The PDK used here is IHP SG13G2 with a modified .lib file: the timing, capacitance and power values were changed, while the .lef, .gds and wire RC files are unchanged. All results below are for the modified .lib, and differ from what the original PDK gives.

==> src/rtl/mcs4_addr_stack.sv <==
// MCS-4 program counter with circular return-address stack.
// One sequencing command is applied per instruction cycle on the X3 edge.
// The PC is presented nibble-serially during A1..A3.
module mcs4_addr_stack #(
  parameter int ADDR_W   = 12,
  parameter int CHAR_W   = 4,
  parameter int DEPTH    = 4,
  parameter int OVF_MODE = 0
) (
  input  logic                     clk,
  input  logic                     rst,
  input  logic [2:0]               icyc,
  input  logic [2:0]               cmd,
  input  logic [ADDR_W-1:0]        tgt,
  output logic [ADDR_W-1:0]        pc,
  output logic [CHAR_W-1:0]        addr_nib,
  output logic                     addr_drive,
  output logic [$clog2(DEPTH)-1:0] depth,
  output logic                     ovf,
  output logic                     unf,
  input  logic                     flag_clr
);

  localparam int NIBS = ADDR_W / CHAR_W;
  localparam int LVL  = DEPTH - 1;
  localparam int DW   = $clog2(DEPTH);
  localparam int PW   = (LVL > 1) ? $clog2(LVL) : 1;

  typedef enum logic [2:0] {
    C_NEXT  = 3'd0,
    C_JUMP  = 3'd1,
    C_CALL  = 3'd2,
    C_RET   = 3'd3,
    C_SHORT = 3'd4,
    C_HOLD  = 3'd5
  } cmd_e;

  // The address must split into one to three whole bus characters.
  if ((ADDR_W % CHAR_W) != 0 || NIBS < 1 || NIBS > 3 || DEPTH < 2) begin : g_bad_cfg
    $error("mcs4_addr_stack: unsupported ADDR_W/CHAR_W/DEPTH combination");
  end

  logic [ADDR_W-1:0] stk [LVL];
  logic [PW-1:0]     wp;
  logic [PW-1:0]     wp_inc, wp_dec;
  logic [ADDR_W-1:0] inc, short_pc;
  logic              x3, full, empty;

  assign x3     = (icyc == 3'd7);
  assign inc    = pc + 1'b1;
  assign full   = (depth == DW'(LVL));
  assign empty  = (depth == '0);
  assign wp_inc = (wp == PW'(LVL - 1)) ? '0 : wp + 1'b1;
  assign wp_dec = (wp == '0) ? PW'(LVL - 1) : wp - 1'b1;

  // SHORT keeps the page of the incremented PC and replaces the low byte.
  always_comb begin
    short_pc = inc;
    for (int i = 0; i < ADDR_W && i < 8; i++) short_pc[i] = tgt[i];
  end

  // PC, stack and sticky flags; flag sets are written last so they beat flag_clr.
  always_ff @(posedge clk) begin
    if (rst) begin
      pc    <= '0;
      depth <= '0;
      wp    <= '0;
      ovf   <= 1'b0;
      unf   <= 1'b0;
      for (int i = 0; i < LVL; i++) stk[i] <= '0;
    end else begin
      if (flag_clr) begin
        ovf <= 1'b0;
        unf <= 1'b0;
      end
      if (x3) begin
        case (cmd_e'(cmd))
          C_JUMP:  pc <= tgt;
          C_CALL: begin
            pc <= tgt;
            if (full) ovf <= 1'b1;
            // Wrap mode overwrites the oldest entry; hold mode drops the push.
            if (!full || OVF_MODE == 0) begin
              stk[wp] <= inc;
              wp      <= wp_inc;
              if (!full) depth <= depth + 1'b1;
            end
          end
          C_RET: begin
            if (empty) unf <= 1'b1;
            // Wrap mode returns a stale entry on underflow; hold mode falls through.
            if (!empty || OVF_MODE == 0) begin
              pc <= stk[wp_dec];
              wp <= wp_dec;
              if (!empty) depth <= depth - 1'b1;
            end else begin
              pc <= inc;
            end
          end
          C_SHORT: pc <= short_pc;
          C_HOLD:  ;
          default: pc <= inc;
        endcase
      end
    end
  end

  // Nibble-serial address bus, low character first at A1.
  always_comb begin
    addr_nib   = '0;
    addr_drive = 1'b0;
    for (int k = 0; k < NIBS; k++) begin
      if (icyc == 3'(k)) begin
        addr_nib   = pc[k*CHAR_W +: CHAR_W];
        addr_drive = 1'b1;
      end
    end
  end

endmodule

==> config.mk <==
export PLATFORM = ihp-sg13g2
export DESIGN_NAME = mcs4_addr_stack
export DESIGN_NICKNAME = d
export VERILOG_FILES = /design/src/rtl/mcs4_addr_stack.sv
export SDC_FILE = /design/constraint.sdc
export NUM_CORES = 1
export LEC_CHECK = 0
export ABC_AREA = 1
export BUFFER_PORTS_ARGS = -buffer_cell sg13g2_buf_2
export CAP_MARGIN = 20
export CORE_ASPECT_RATIO = 0.9
export CORE_MARGIN = 25
export CORE_UTILIZATION = 40
export CTS_CLUSTER_DIAMETER = 40
export DETAILED_ROUTE_END_ITERATION = 10
export LIB_FILES = /design/modified/sg13g2_stdcell_typ_1p20V_25C.lib
export SYNTH_ARGS = -nofsm -noshare
export SYNTH_HDL_FRONTEND = slang
export SYNTH_SLANG_ARGS = --single-unit
==> constraint.sdc <==
create_clock -name clk -period 0.9 [get_ports clk]
set_input_delay 0.045 -clock clk [delete_from_list [all_inputs] [get_ports clk]]
set_output_delay 0.045 -clock clk [all_outputs]
set_load 0.01 [all_outputs]
==> ihp-sg13g2_excerpts/config.mk <==
# Excerpt of ihp-sg13g2/config.mk
# A value set with ?= is a default, which the design's own settings replace.
export DONT_USE_CELLS += \
sg13g2_lgcp_1 \
sg13g2_sighold \
sg13g2_slgcp_1 \
sg13g2_dfrbp_2
export IO_PLACER_V ?= Metal2
export IO_PLACER_H ?= Metal3
export CORE_MARGIN ?= 17.5
export PLACE_DENSITY ?= 0.65
export MIN_ROUTING_LAYER    ?= Metal2
export MAX_ROUTING_LAYER    ?= Metal5
==> ihp-sg13g2_excerpts/tech.lef <==
# Excerpt of ihp-sg13g2/lef/sg13g2_tech.lef
LAYER Metal2
  TYPE ROUTING ;
  DIRECTION VERTICAL ;
  PITCH 0.48 ;
  WIDTH 0.20 ;
END Metal2
LAYER Metal3
  TYPE ROUTING ;
  DIRECTION HORIZONTAL ;
  PITCH 0.42 ;
  WIDTH 0.20 ;
END Metal3
LAYER Metal4
  TYPE ROUTING ;
  DIRECTION VERTICAL ;
  PITCH 0.48 ;
  WIDTH 0.20 ;
END Metal4
LAYER Metal5
  TYPE ROUTING ;
  DIRECTION HORIZONTAL ;
  PITCH 0.42 ;
  WIDTH 0.20 ;
END Metal5
# Excerpt of ihp-sg13g2/lef/sg13g2_stdcell.lef
SITE CoreSite
  CLASS CORE ;
  SIZE 0.48 BY 3.78 ;
END CoreSite
==> ihp-sg13g2_excerpts/setRC.tcl <==
# Excerpt of ihp-sg13g2/setRC.tcl
# kohm/um and pF/um, for estimates until the routed wires are extracted.
set_layer_rc -layer Metal2 -resistance 2.53519E-03 -capacitance 1.69121E-04
set_layer_rc -layer Metal3 -resistance 1.54329E-03 -capacitance 1.82832E-04
set_layer_rc -layer Metal4 -resistance 6.31424E-04 -capacitance 1.66454E-04
set_layer_rc -layer Metal5 -resistance 6.84051E-04 -capacitance 8.57431E-05
set_wire_rc -signal -resistance 2.07259E-03 -capacitance 1.73072E-04
set_wire_rc -clock -resistance 2.48603E-03 -capacitance 1.44812E-04
==> ihp-sg13g2_excerpts/modified/cells.lib <==
/* Modified .lib (not the original IHP SG13G2 values) */
/* Excerpt of the modified library that the flow read. Cells: for some kinds of gate, the type with
   the most instances after synthesis. It also covers part of the worst setup path after layout.
   Delay tables are given for some arcs of that path, cut to the rows and columns near its slews and
   loads. Further tables are examples, with their first few index points only. Other cells,
   attributes and tables are omitted. */
/* /design/modified/sg13g2_stdcell_typ_1p20V_25C.lib (modified) */
library (sg13g2_stdcell_typ_1p20V_25C) {
  delay_model : table_lookup;
  capacitive_load_unit (1,pf);
  leakage_power_unit : "1pW";
  time_unit : "1ns";
  voltage_unit : "1V";
  nom_voltage : 1.2;
  power_lut_template (POWER_7x7ds1) {
    variable_1 : input_transition_time;
    variable_2 : total_output_net_capacitance;
  }
  lu_table_template (TIMING_DELAY_7x7ds1) {
    variable_1 : input_net_transition;
    variable_2 : total_output_net_capacitance;
  }
  power_lut_template (passive_POWER_7x1ds1) {
    variable_1 : input_transition_time;
  }
  cell (sg13g2_a22oi_1) {
    area : 10.8486;
    cell_leakage_power : 163.861;
    pin (Y) {
      direction : "output";
      function : "!((A1*A2)+(B1*B2))";
      max_capacitance : 0.3;
      timing () {
        related_pin : "A1";
        timing_sense : negative_unate;
        timing_type : combinational;
        cell_rise (TIMING_DELAY_7x7ds1) {
          index_1 ("0.0186, 0.0966");
          index_2 ("0.001, 0.0234");
          values ( \
            "0.0562383, 0.192972", \
            "0.0853091, 0.22761" \
          );
        }
      }
    }
    pin (A1) {
      direction : "input";
      capacitance : 0.00310361;
    }
    pin (A2) {
      direction : "input";
      capacitance : 0.00309569;
    }
    pin (B1) {
      direction : "input";
      capacitance : 0.00303787;
    }
    pin (B2) {
      direction : "input";
      capacitance : 0.00301539;
    }
  }
  cell (sg13g2_and3_1) {
    area : 12.7008;
    cell_leakage_power : 83.5973;
    pin (X) {
      direction : "output";
      function : "(A*B*C)";
      max_capacitance : 0.3;
      timing () {
        related_pin : "A";
        timing_sense : positive_unate;
        timing_type : combinational;
        cell_rise (TIMING_DELAY_7x7ds1) {
          index_1 ("0.0186, 0.0966");
          index_2 ("0.001, 0.0234, 0.039");
          values ( \
            "0.0773143, 0.142337, 0.180145", \
            "0.104662, 0.170123, 0.208179" \
          );
        }
      }
    }
    pin (A) {
      direction : "input";
      capacitance : 0.00205393;
    }
    pin (B) {
      direction : "input";
      capacitance : 0.00203667;
    }
    pin (C) {
      direction : "input";
      capacitance : 0.00204321;
    }
  }
  cell (sg13g2_buf_1) {
    area : 7.2576;
    cell_leakage_power : 73.9124;
    pin (X) {
      direction : "output";
      function : "A";
      max_capacitance : 0.3;
      timing () {
        related_pin : "A";
        timing_sense : positive_unate;
        timing_type : combinational;
        cell_rise (TIMING_DELAY_7x7ds1) {
          index_1 ("0.0186, 0.0966");
          index_2 ("0.001, 0.0234, 0.039");
          values ( \
            "0.0437368, 0.101477, 0.139824", \
            "0.0730174, 0.131321, 0.16973" \
          );
        }
      }
    }
    pin (A) {
      direction : "input";
      capacitance : 0.00172018;
    }
  }
  cell (sg13g2_dfrbpq_1) {
    area : 48.9888;
    cell_leakage_power : 413.518;
    pin (Q) {
      direction : "output";
      function : "IQ";
      max_capacitance : 0.3;
      timing () {
        related_pin : "CLK";
        timing_sense : non_unate;
        timing_type : rising_edge;
        cell_rise (TIMING_DELAY_7x7ds1) {
          index_1 ("0.0186, 0.0966, 0.174");
          index_2 ("0.001, 0.0234, 0.039");
          values ( \
            "0.0937872, 0.132934, 0.158923", \
            "0.11633, 0.155821, 0.18188", \
            "0.131731, 0.17115, 0.197203" \
          );
        }
      }
    }
    pin (CLK) {
      direction : "input";
      capacitance : 0.00213265;
      internal_power () {
        rise_power (passive_POWER_7x1ds1) {
          index_1 ("0.0186, 0.0966, 0.174");
          values ( \
            "0.0148027, 0.0142851, 0.0143204" \
          );
        }
      }
    }
    pin (D) {
      direction : "input";
      capacitance : 0.00109311;
    }
    pin (RESET_B) {
      direction : "input";
      capacitance : 0.00391673;
    }
    ff (IQ,IQN) {
      clear : "RESET_B'";
      clocked_on : "CLK";
      next_state : "D";
    }
  }
  cell (sg13g2_inv_1) {
    area : 5.4432;
    cell_leakage_power : 70.5636;
    pin (Y) {
      direction : "output";
      function : "!(A)";
      max_capacitance : 0.3;
    }
    pin (A) {
      direction : "input";
      capacitance : 0.00255203;
    }
  }
  cell (sg13g2_inv_2) {
    area : 7.2576;
    pin (Y) {
      direction : "output";
      function : "!(A)";
      max_capacitance : 0.6;
      timing () {
        related_pin : "A";
        timing_sense : negative_unate;
        timing_type : combinational;
        cell_fall (TIMING_DELAY_7x7ds1) {
          index_1 ("0.0186, 0.0966");
          index_2 ("0.001, 0.0468");
          values ( \
            "0.0136692, 0.0566169", \
            "0.0270323, 0.0926267" \
          );
        }
      }
    }
    pin (A) {
      direction : "input";
      capacitance : 0.00505064;
    }
  }
  cell (sg13g2_nand2_1) {
    area : 7.2576;
    cell_leakage_power : 76.3709;
    pin (Y) {
      direction : "output";
      function : "!(A*B)";
      max_capacitance : 0.3;
    }
    pin (A) {
      direction : "input";
      capacitance : 0.0024819;
    }
    pin (B) {
      direction : "input";
      capacitance : 0.00256118;
    }
  }
  cell (sg13g2_nand2_2) {
    area : 10.8864;
    pin (Y) {
      direction : "output";
      function : "!(A*B)";
      max_capacitance : 0.6;
      timing () {
        related_pin : "A";
        timing_sense : negative_unate;
        timing_type : combinational;
        cell_fall (TIMING_DELAY_7x7ds1) {
          index_1 ("0.0966, 0.174");
          index_2 ("0.001, 0.0468");
          values ( \
            "0.0481776, 0.168186", \
            "0.0598548, 0.203785" \
          );
        }
      }
    }
    pin (A) {
      direction : "input";
      capacitance : 0.00480879;
    }
    pin (B) {
      direction : "input";
      capacitance : 0.00491329;
    }
  }
  cell (sg13g2_nor2_1) {
    area : 7.2576;
    cell_leakage_power : 48.9249;
    pin (Y) {
      direction : "output";
      function : "!(A+B)";
      max_capacitance : 0.3;
      internal_power () {
        related_pin : "B";
        rise_power (POWER_7x7ds1) {
          index_1 ("0.0186, 0.0966");
          index_2 ("0.001, 0.0234");
          values ( \
            "0.00326349, 0.00387389", \
            "0.00314161, 0.00350383" \
          );
        }
      }
    }
    pin (A) {
      direction : "input";
      capacitance : 0.00237173;
    }
    pin (B) {
      direction : "input";
      capacitance : 0.00227687;
    }
  }
  cell (sg13g2_nor4_2) {
    area : 21.7728;
    pin (Y) {
      direction : "output";
      function : "!(A+B+C+D)";
      max_capacitance : 0.6;
      timing () {
        related_pin : "A";
        timing_sense : negative_unate;
        timing_type : combinational;
        cell_rise (TIMING_DELAY_7x7ds1) {
          index_1 ("0.0186, 0.0966");
          index_2 ("0.001, 0.0468");
          values ( \
            "0.0811789, 0.281863", \
            "0.0997618, 0.300848" \
          );
        }
      }
    }
    pin (A) {
      direction : "input";
      capacitance : 0.00449193;
    }
    pin (B) {
      direction : "input";
      capacitance : 0.00445938;
    }
    pin (C) {
      direction : "input";
      capacitance : 0.00442421;
    }
    pin (D) {
      direction : "input";
      capacitance : 0.0043165;
    }
  }
  cell (sg13g2_o21ai_1) {
    area : 9.072;
    cell_leakage_power : 115.242;
    pin (Y) {
      direction : "output";
      function : "!((A1+A2)*B1)";
      max_capacitance : 0.3;
      timing () {
        related_pin : "A2";
        timing_sense : negative_unate;
        timing_type : combinational;
        cell_fall (TIMING_DELAY_7x7ds1) {
          index_1 ("0.0186, 0.0966, 0.174");
          index_2 ("0.001, 0.0234");
          values ( \
            "0.0283121, 0.0962446", \
            "0.0450472, 0.121494", \
            "0.0541953, 0.142309" \
          );
        }
      }
      internal_power () {
        related_pin : "B1";
        rise_power (POWER_7x7ds1) {
          index_1 ("0.0186, 0.0966");
          index_2 ("0.001, 0.0234");
          values ( \
            "0.00162257, 0.00211461", \
            "0.00147563, 0.00188848" \
          );
        }
      }
    }
    pin (A1) {
      direction : "input";
      capacitance : 0.00252866;
    }
    pin (A2) {
      direction : "input";
      capacitance : 0.00250545;
    }
    pin (B1) {
      direction : "input";
      capacitance : 0.00240722;
    }
  }
  cell (sg13g2_tiehi) {
    area : 7.2576;
    cell_leakage_power : 69.6793;
    pin (L_HI) {
      direction : "output";
      function : "1";
    }
  }
  cell (sg13g2_xnor2_1) {
    area : 14.5152;
    cell_leakage_power : 142.18;
    pin (Y) {
      direction : "output";
      function : "!(A^B)";
      max_capacitance : 0.3;
      timing () {
        related_pin : "B";
        timing_sense : non_unate;
        timing_type : combinational;
        cell_rise (TIMING_DELAY_7x7ds1) {
          index_1 ("0.0186, 0.0966, 0.174");
          index_2 ("0.001, 0.0234");
          values ( \
            "0.0358264, 0.13696", \
            "0.0573337, 0.164329", \
            "0.0708222, 0.190378" \
          );
        }
      }
    }
    pin (A) {
      direction : "input";
      capacitance : 0.0053407;
    }
    pin (B) {
      direction : "input";
      capacitance : 0.00483389;
    }
  }
}
# results with the modified .lib
* After elaboration in Yosys (flattened, before gate mapping)
Memory sizes are Yosys's and may differ from the RTL's.
Cells that the tools add are included.
** Word-level totals
- Flip-flop bits (word level) :: 18
- Memory bits (writable) :: 36
- Input bits :: 21
- Output and inout port bits :: 21
- Memories :: 1
** Cells by class
- Add/sub/neg operators :: 5
- Equal/unequal tests :: 12
- Muxes and demuxes :: 30
- Bitwise logic cells :: 1
- Reductions and logical operators :: 9
** Memory list
- stk :: words 3, bits a word 12, read ports 1, clocked after memory_dff 0, write ports 3, RTL line 43 : logic [ADDR_W-1:0] stk [LVL];
** Operator list (number)
- 12-bit case mux with 4 select lines :: 1
- 1-bit 2-to-1 mux :: 18
- 12-bit by 1-bit adder with 12-bit output (second input constant) :: 1
- 12-bit 2-to-1 mux :: 1
- 4-bit 2-to-1 mux :: 3
- 12-bit OR reduction :: 1
- 2-bit 2-to-1 mux :: 5
- 3-bit by 2-bit == test with 1-bit output (second input constant) :: 3
- 3-bit == test (second input constant) :: 3
- 2-bit case mux with 2 select lines :: 2
- 3-bit by 1-bit == test with 1-bit output (second input constant) :: 2
- 2-bit by 1-bit adder with 2-bit output (second input constant) :: 2
- 2-bit == test (second input constant) :: 2
- 2-bit zero test :: 2
- 2-bit inequality test (second input constant) :: 2
- 2-bit AND reduction :: 2
- 4-bit AND reduction :: 1
- 2-bit by 1-bit subtractor with 2-bit output (second input constant) :: 2
- 3-bit zero test :: 1
- 2-bit nonzero test :: 1
- 2-bit OR reduction :: 1
- 1-bit inverter :: 1

* Logic depth before layout (Yosys ltp)
- Depth after elaboration :: 7
- Mapped depth :: 11
- Depth with buffers taken out :: 11

* Least setup slack after synthesis
No wires, ideal clock.
- Path kind :: register to register
- From :: register pc[0]
- To :: register pc[10]
- Library setup time :: 70 ps
- Data arrival time :: 786 ps
- Data required time :: 830 ps
- Path slack :: 44 ps
- Stages on the path, launching flop included :: 11
- Path buffers :: 1
- Cells stage by stage :: dfrbpq_1 -> buf_8 -> nand2_2 -> nor4_2 -> nand2_2 -> nor4_2 -> nand2_2 -> xnor2_1 -> nor2_2 -> nor2b_1 -> nor2_2
** On the way
- Longest elaborated chain between the ends :: 2
** Ends and longest elaborated chain
- start: declaration :: RTL line 15 : output logic [ADDR_W-1:0] pc,
- start signal: assignment :: RTL line 78 : C_JUMP: pc <= tgt;
- start signal: assignment :: RTL line 80 : pc <= tgt;
- start signal: assignment :: RTL line 93 : pc <= stk[wp_dec];
- 12-bit by 1-bit adder with 12-bit output :: RTL line 50 : assign inc = pc + 1'b1;
- 12-bit case mux with 4 select lines :: RTL line 77 : case (cmd_e'(cmd))
Every way passes these cells.
A chain may end at the register's enable or synchronous reset.

* Use of the excerpt's cells after synthesis
** Instances and area
- dfrbpq_1 :: number 54, area of all instances 2645.4 um^2
- nor2_1 :: number 52, area of all instances 377.4 um^2
- inv_1 :: number 49, area of all instances 266.7 um^2
- o21ai_1 :: number 37, area of all instances 335.7 um^2
- nand2_1 :: number 34, area of all instances 246.8 um^2
- a22oi_1 :: number 19, area of all instances 206.1 um^2
- xnor2_1 :: number 10, area of all instances 145.2 um^2
- nand2_2 :: number 7, area of all instances 76.2 um^2
- inv_2 :: number 5, area of all instances 36.3 um^2
- buf_1 :: number 4, area of all instances 29.0 um^2
- nor4_2 :: number 2, area of all instances 43.5 um^2
- and3_1 :: number 1, area of all instances 12.7 um^2
- tiehi :: number 1, area of all instances 7.3 um^2
- types not in the excerpt (14) :: number 89, area of all instances 918.1 um^2
- all cells :: number 364, area of all instances 5346.3 um^2

* Cell delays on the worst setup path of the routed design
Loads are pin plus wire capacitance. Wire resistance can move a delay away from a plain table lookup.
** Launch
- Path kind :: register to register
- Clock arrival at the launching flip-flop :: 0.1931 ns
** Arc by arc
- dfrbpq_1 :: arc CLK -> Q, transitions rise -> rise, input wire delay 0.0000 ns, input transition 0.0374 ns, load capacitance 0.0083 pF, arc delay 0.1120 ns, output arrival 0.3052 ns
- inv_2 :: arc A -> Y, transitions rise -> fall, input wire delay 0.0001 ns, input transition 0.0263 ns, load capacitance 0.0110 pF, arc delay 0.0248 ns, output arrival 0.3300 ns
- nor4_2 :: arc A -> Y, transitions fall -> rise, input wire delay 0.0001 ns, input transition 0.0184 ns, load capacitance 0.0094 pF, arc delay 0.1180 ns, output arrival 0.4481 ns
- nand2_2 :: arc A -> Y, transitions rise -> fall, input wire delay 0.0001 ns, input transition 0.1000 ns, load capacitance 0.0156 pF, arc delay 0.0873 ns, output arrival 0.5355 ns
- nor4_2 :: arc D -> Y, transitions fall -> rise, input wire delay 0.0002 ns, input transition 0.0678 ns, load capacitance 0.0142 pF, arc delay 0.1152 ns, output arrival 0.6509 ns
- nand2_2 :: arc A -> Y, transitions rise -> fall, input wire delay 0.0002 ns, input transition 0.1283 ns, load capacitance 0.0162 pF, arc delay 0.0961 ns, output arrival 0.7471 ns
- nor2_2 :: arc B -> Y, transitions fall -> rise, input wire delay 0.0002 ns, input transition 0.0740 ns, load capacitance 0.0099 pF, arc delay 0.0559 ns, output arrival 0.8032 ns
- xnor2_1 :: arc B -> Y, transitions rise -> rise, input wire delay 0.0001 ns, input transition 0.0474 ns, load capacitance 0.0185 pF, arc delay 0.1244 ns, output arrival 0.9276 ns
- o21ai_1 :: arc A2 -> Y, transitions rise -> fall, input wire delay 0.0003 ns, input transition 0.1350 ns, load capacitance 0.0031 pF, arc delay 0.0574 ns, output arrival 0.9853 ns
** End of the path
- Data arrival time :: 0.9853 ns
- Data required time :: 1.0285 ns
- Path slack :: 0.0432 ns

# results with the modified .lib
==> qor.yml <==
power_and_ir_drop:
  peakVddDrop_mv: 5.887
  p_leak_nw: 464.2
  power_mw: 5.609
  power_density_nw_per_um2: 857.3
status:
  status: "completed"
critical_path:
  start_kind: "flop"
  cp.arrival_ns: 0.99
  path_class: "flop to flop"
  end_kind: "flop"
  required_ns: 1.03
  path_max_fanout: 3
job:
  cap_violations: 0
sta:
  fin_crit_ns: 0.8568
  fmax_mhz: 1167
  worst_pin_slew_ns: 0.2135
  hold_viol: 0
  relSlewSlack_pct: 91.49
  fanout_violations: 0
  final.period_utilization_pct: 95.20
  clock_skew_ns: 0.005496
  maxSlewViolCount: 0
  finalSetupViolations: 0
clock_tree:
  insertion_delay_ns: 0.20
  ctsHtreeMaxLevel: 3
  path_clk_slew_ns: 0.04
  clockBufferDepth: 2
  clock_sink_count: 54
  numCtsBuffers: 9
  cts_root_buf: "buf_4"
  cts_tree: "built"
floorplanning:
  die_x_um: 171.9
  core_um2: 12800
  fp.dieArea_um2: 27450
  ioPinCount: 42
  start_util_pct: 41.77
  nWellTaps: 0
  die_height_um: 159.7
  num_rows: 28
yosys:
  syn_area_um2: 5347
  yosysWarningCount: 1
  postSynthAreaPerCell_um2: 14.69
  synthCells: 364
  ys_seq_elements: 54
  synth_area_leader_cell: "dfrbpq_1"
  ys_seq_area_share_pct: 49.48
  synth-main-ff-cell: "dfrbpq_1"
  synth_area_leaders: "dfrbpq_1, nor2_1, o21ai_1"
  netlist.area_leader.share_pct: 49.48
  synth_cell_types: 27
layout:
  fin_cells: 504
  drive_gt1_share_pct: 17.06
  antenna_cells: 0
  area_growth_pct: 22.36
  num-nets-final: 525
global_routing:
  grt_start_max_net_pins: 9
  grt_pass1_vias: 2818
  grt_pass1_wl_um: 18710
  track_usage_pct: 6.095
  antenna_found_initial: 0
  overflow: 0
routing:
  top_layer: "Metal4"
  drtPass1Iterations: 4
  avgRoutedWirePerCell_um: 24.19
  dr.first_iter.drc_count: 138
  avgViaCountPerCell: 5.526
  wl_metal2_um: 5674
  wl_metal4_um: 577
  metal3WireLength_um: 5939
  postRouteAntennaNets: 0
  drc: 0
  wl_um: 12190
  dr_total_vias: 2785
hold_path:
  hold_path.class: "primary input to flop"
placed_design:
  dp_cells: 490
  gp_congestion: 0.5639
  numPortBuffers: 41
  hpwl_um: 9898
[cell usage after synthesis, types with 2 or more instances]
cell      instances
a21o_1           17
a21oi_1          19
a22oi_1          19
buf_1             4
dfrbpq_1         54
inv_1            49
inv_2             5
nand2_1          34
nand2_2           7
nand2b_1          2
nand3_1           9
nor2_1           52
nor2_2            7
nor2b_1          14
nor3_1           13
nor4_1            2
nor4_2            2
o21ai_1          37
xnor2_1          10
[worst paths after layout]
path | to | slack, ns | cells after the start | start
hold / removal | ovf$_SDFF_PP0_ | 0.04 | 4 | flag_clr
hold reg to reg | stk[0][1]$_SDFFCE_PN0P_ | 0.19 | 2 | stk[0][1]$_SDFFCE_PN0P_
setup reg to reg | stk[2][11]$_SDFFCE_PN0P_ | 0.04 | 8 | pc[3]$_SDFFE_PP0P_
setup / recovery | stk[2][11]$_SDFFCE_PN0P_ | 0.04 | 8 | pc[3]$_SDFFE_PP0P_
[flip-flops by register name, summed over array words and instances (netlist names)]
register / cells
depth: 2
ovf: 1
pc: 12
stk: 36
unf: 1
wp: 2
[timing repair]
action / in CTS / in global routing
setup buffers: 0 / 2
gates resized for setup: 0 / 8
endpoints found under the setup margin: 0 / 27
hold buffers: 1 / 0
endpoints found under the hold margin: 3 / 0
[cell type report]
type | count | area [um^2]
Clock buffer | 11 | 148.8
Fill cell | 772 | 6260
Inverter | 54 | 306.6
Multi-Input combinational cell | 250 | 2357
Sequential cell | 54 | 2645
Tie cell | 54 | 391.9
Timing Repair Buffer | 81 | 693.1
[logic make-up after synthesis]
family | Yosys count | synth area share (%)
simple gates | 145 | 22.81
compound gates | 94 | 17.94
buf+inv | 59 | 6.652
flops | 54 | 49.48
xor+xnor | 11 | 2.986
other cells | 1 | 0.1357
[worst max-delay path: stages (launching register included)]
cell and delay [ns]:
dfrbpq_1 0.11, inv_2 0.02, nor4_2 0.12, nand2_2 0.09
nor4_2 0.12, nand2_2 0.10, nor2_2 0.06, xnor2_1 0.12
o21ai_1 0.06
[routing by layer]
metal | vias to the layer above | global-route usage [%]
Metal5 | - | 0
Metal4 | 0 | 0
Metal3 | 66 | 10.87
Metal2 | 1253 | 13.71
Metal1 | 1466 | -
[cell usage in the layout (no fill, tap or decap), types with 7 or more instances in the layout]
cell type / n
a21o_1: 17
inv_2: 7
nand2_2: 7
a21oi_1: 19
buf_4: 11
tiehi: 54
dfrbpq_1: 54
inv_1: 47
o21ai_1: 37
buf_2: 47
a22oi_1: 19
nand3_1: 9
nor2b_1: 13
nor3_1: 12
buf_1: 33
xnor2_1: 10
nor2_2: 9
nand2_1: 34
nor2_1: 50
[stage by stage]
stage | util [%] | instance area, um^2 | setup TNS (ns) | hold WS [ns] | setup WS (ns)
3_5_place_dp | 49.45 | 6330 | -0.0003190 | 0.1767 | -0.0003190
3_3_place_gp | 49.45 | 6330 | 0 | 0.1743 | 0.05228
4_1_cts | 50.74 | 6496 | 0 | 0.02813 | 0.03897
6_report | 51.11 | 6543 | 0 | 0.03819 | 0.04321
5_1_grt | 51.11 | 6543 | -0.02858 | 0.03767 | -0.01504
2_1_floorplan | - | 5732 | 0 | 0.07982 | 0.04392
[report_power, final]
part / internal (mW) / switching (mW)
Combinational: 0.134 / 0.201
Clock: 0.423 / 0.437
Sequential: 4.39 / 0.0185
Total: 4.95 / 0.657
Power figures use the tool's default switching activity.
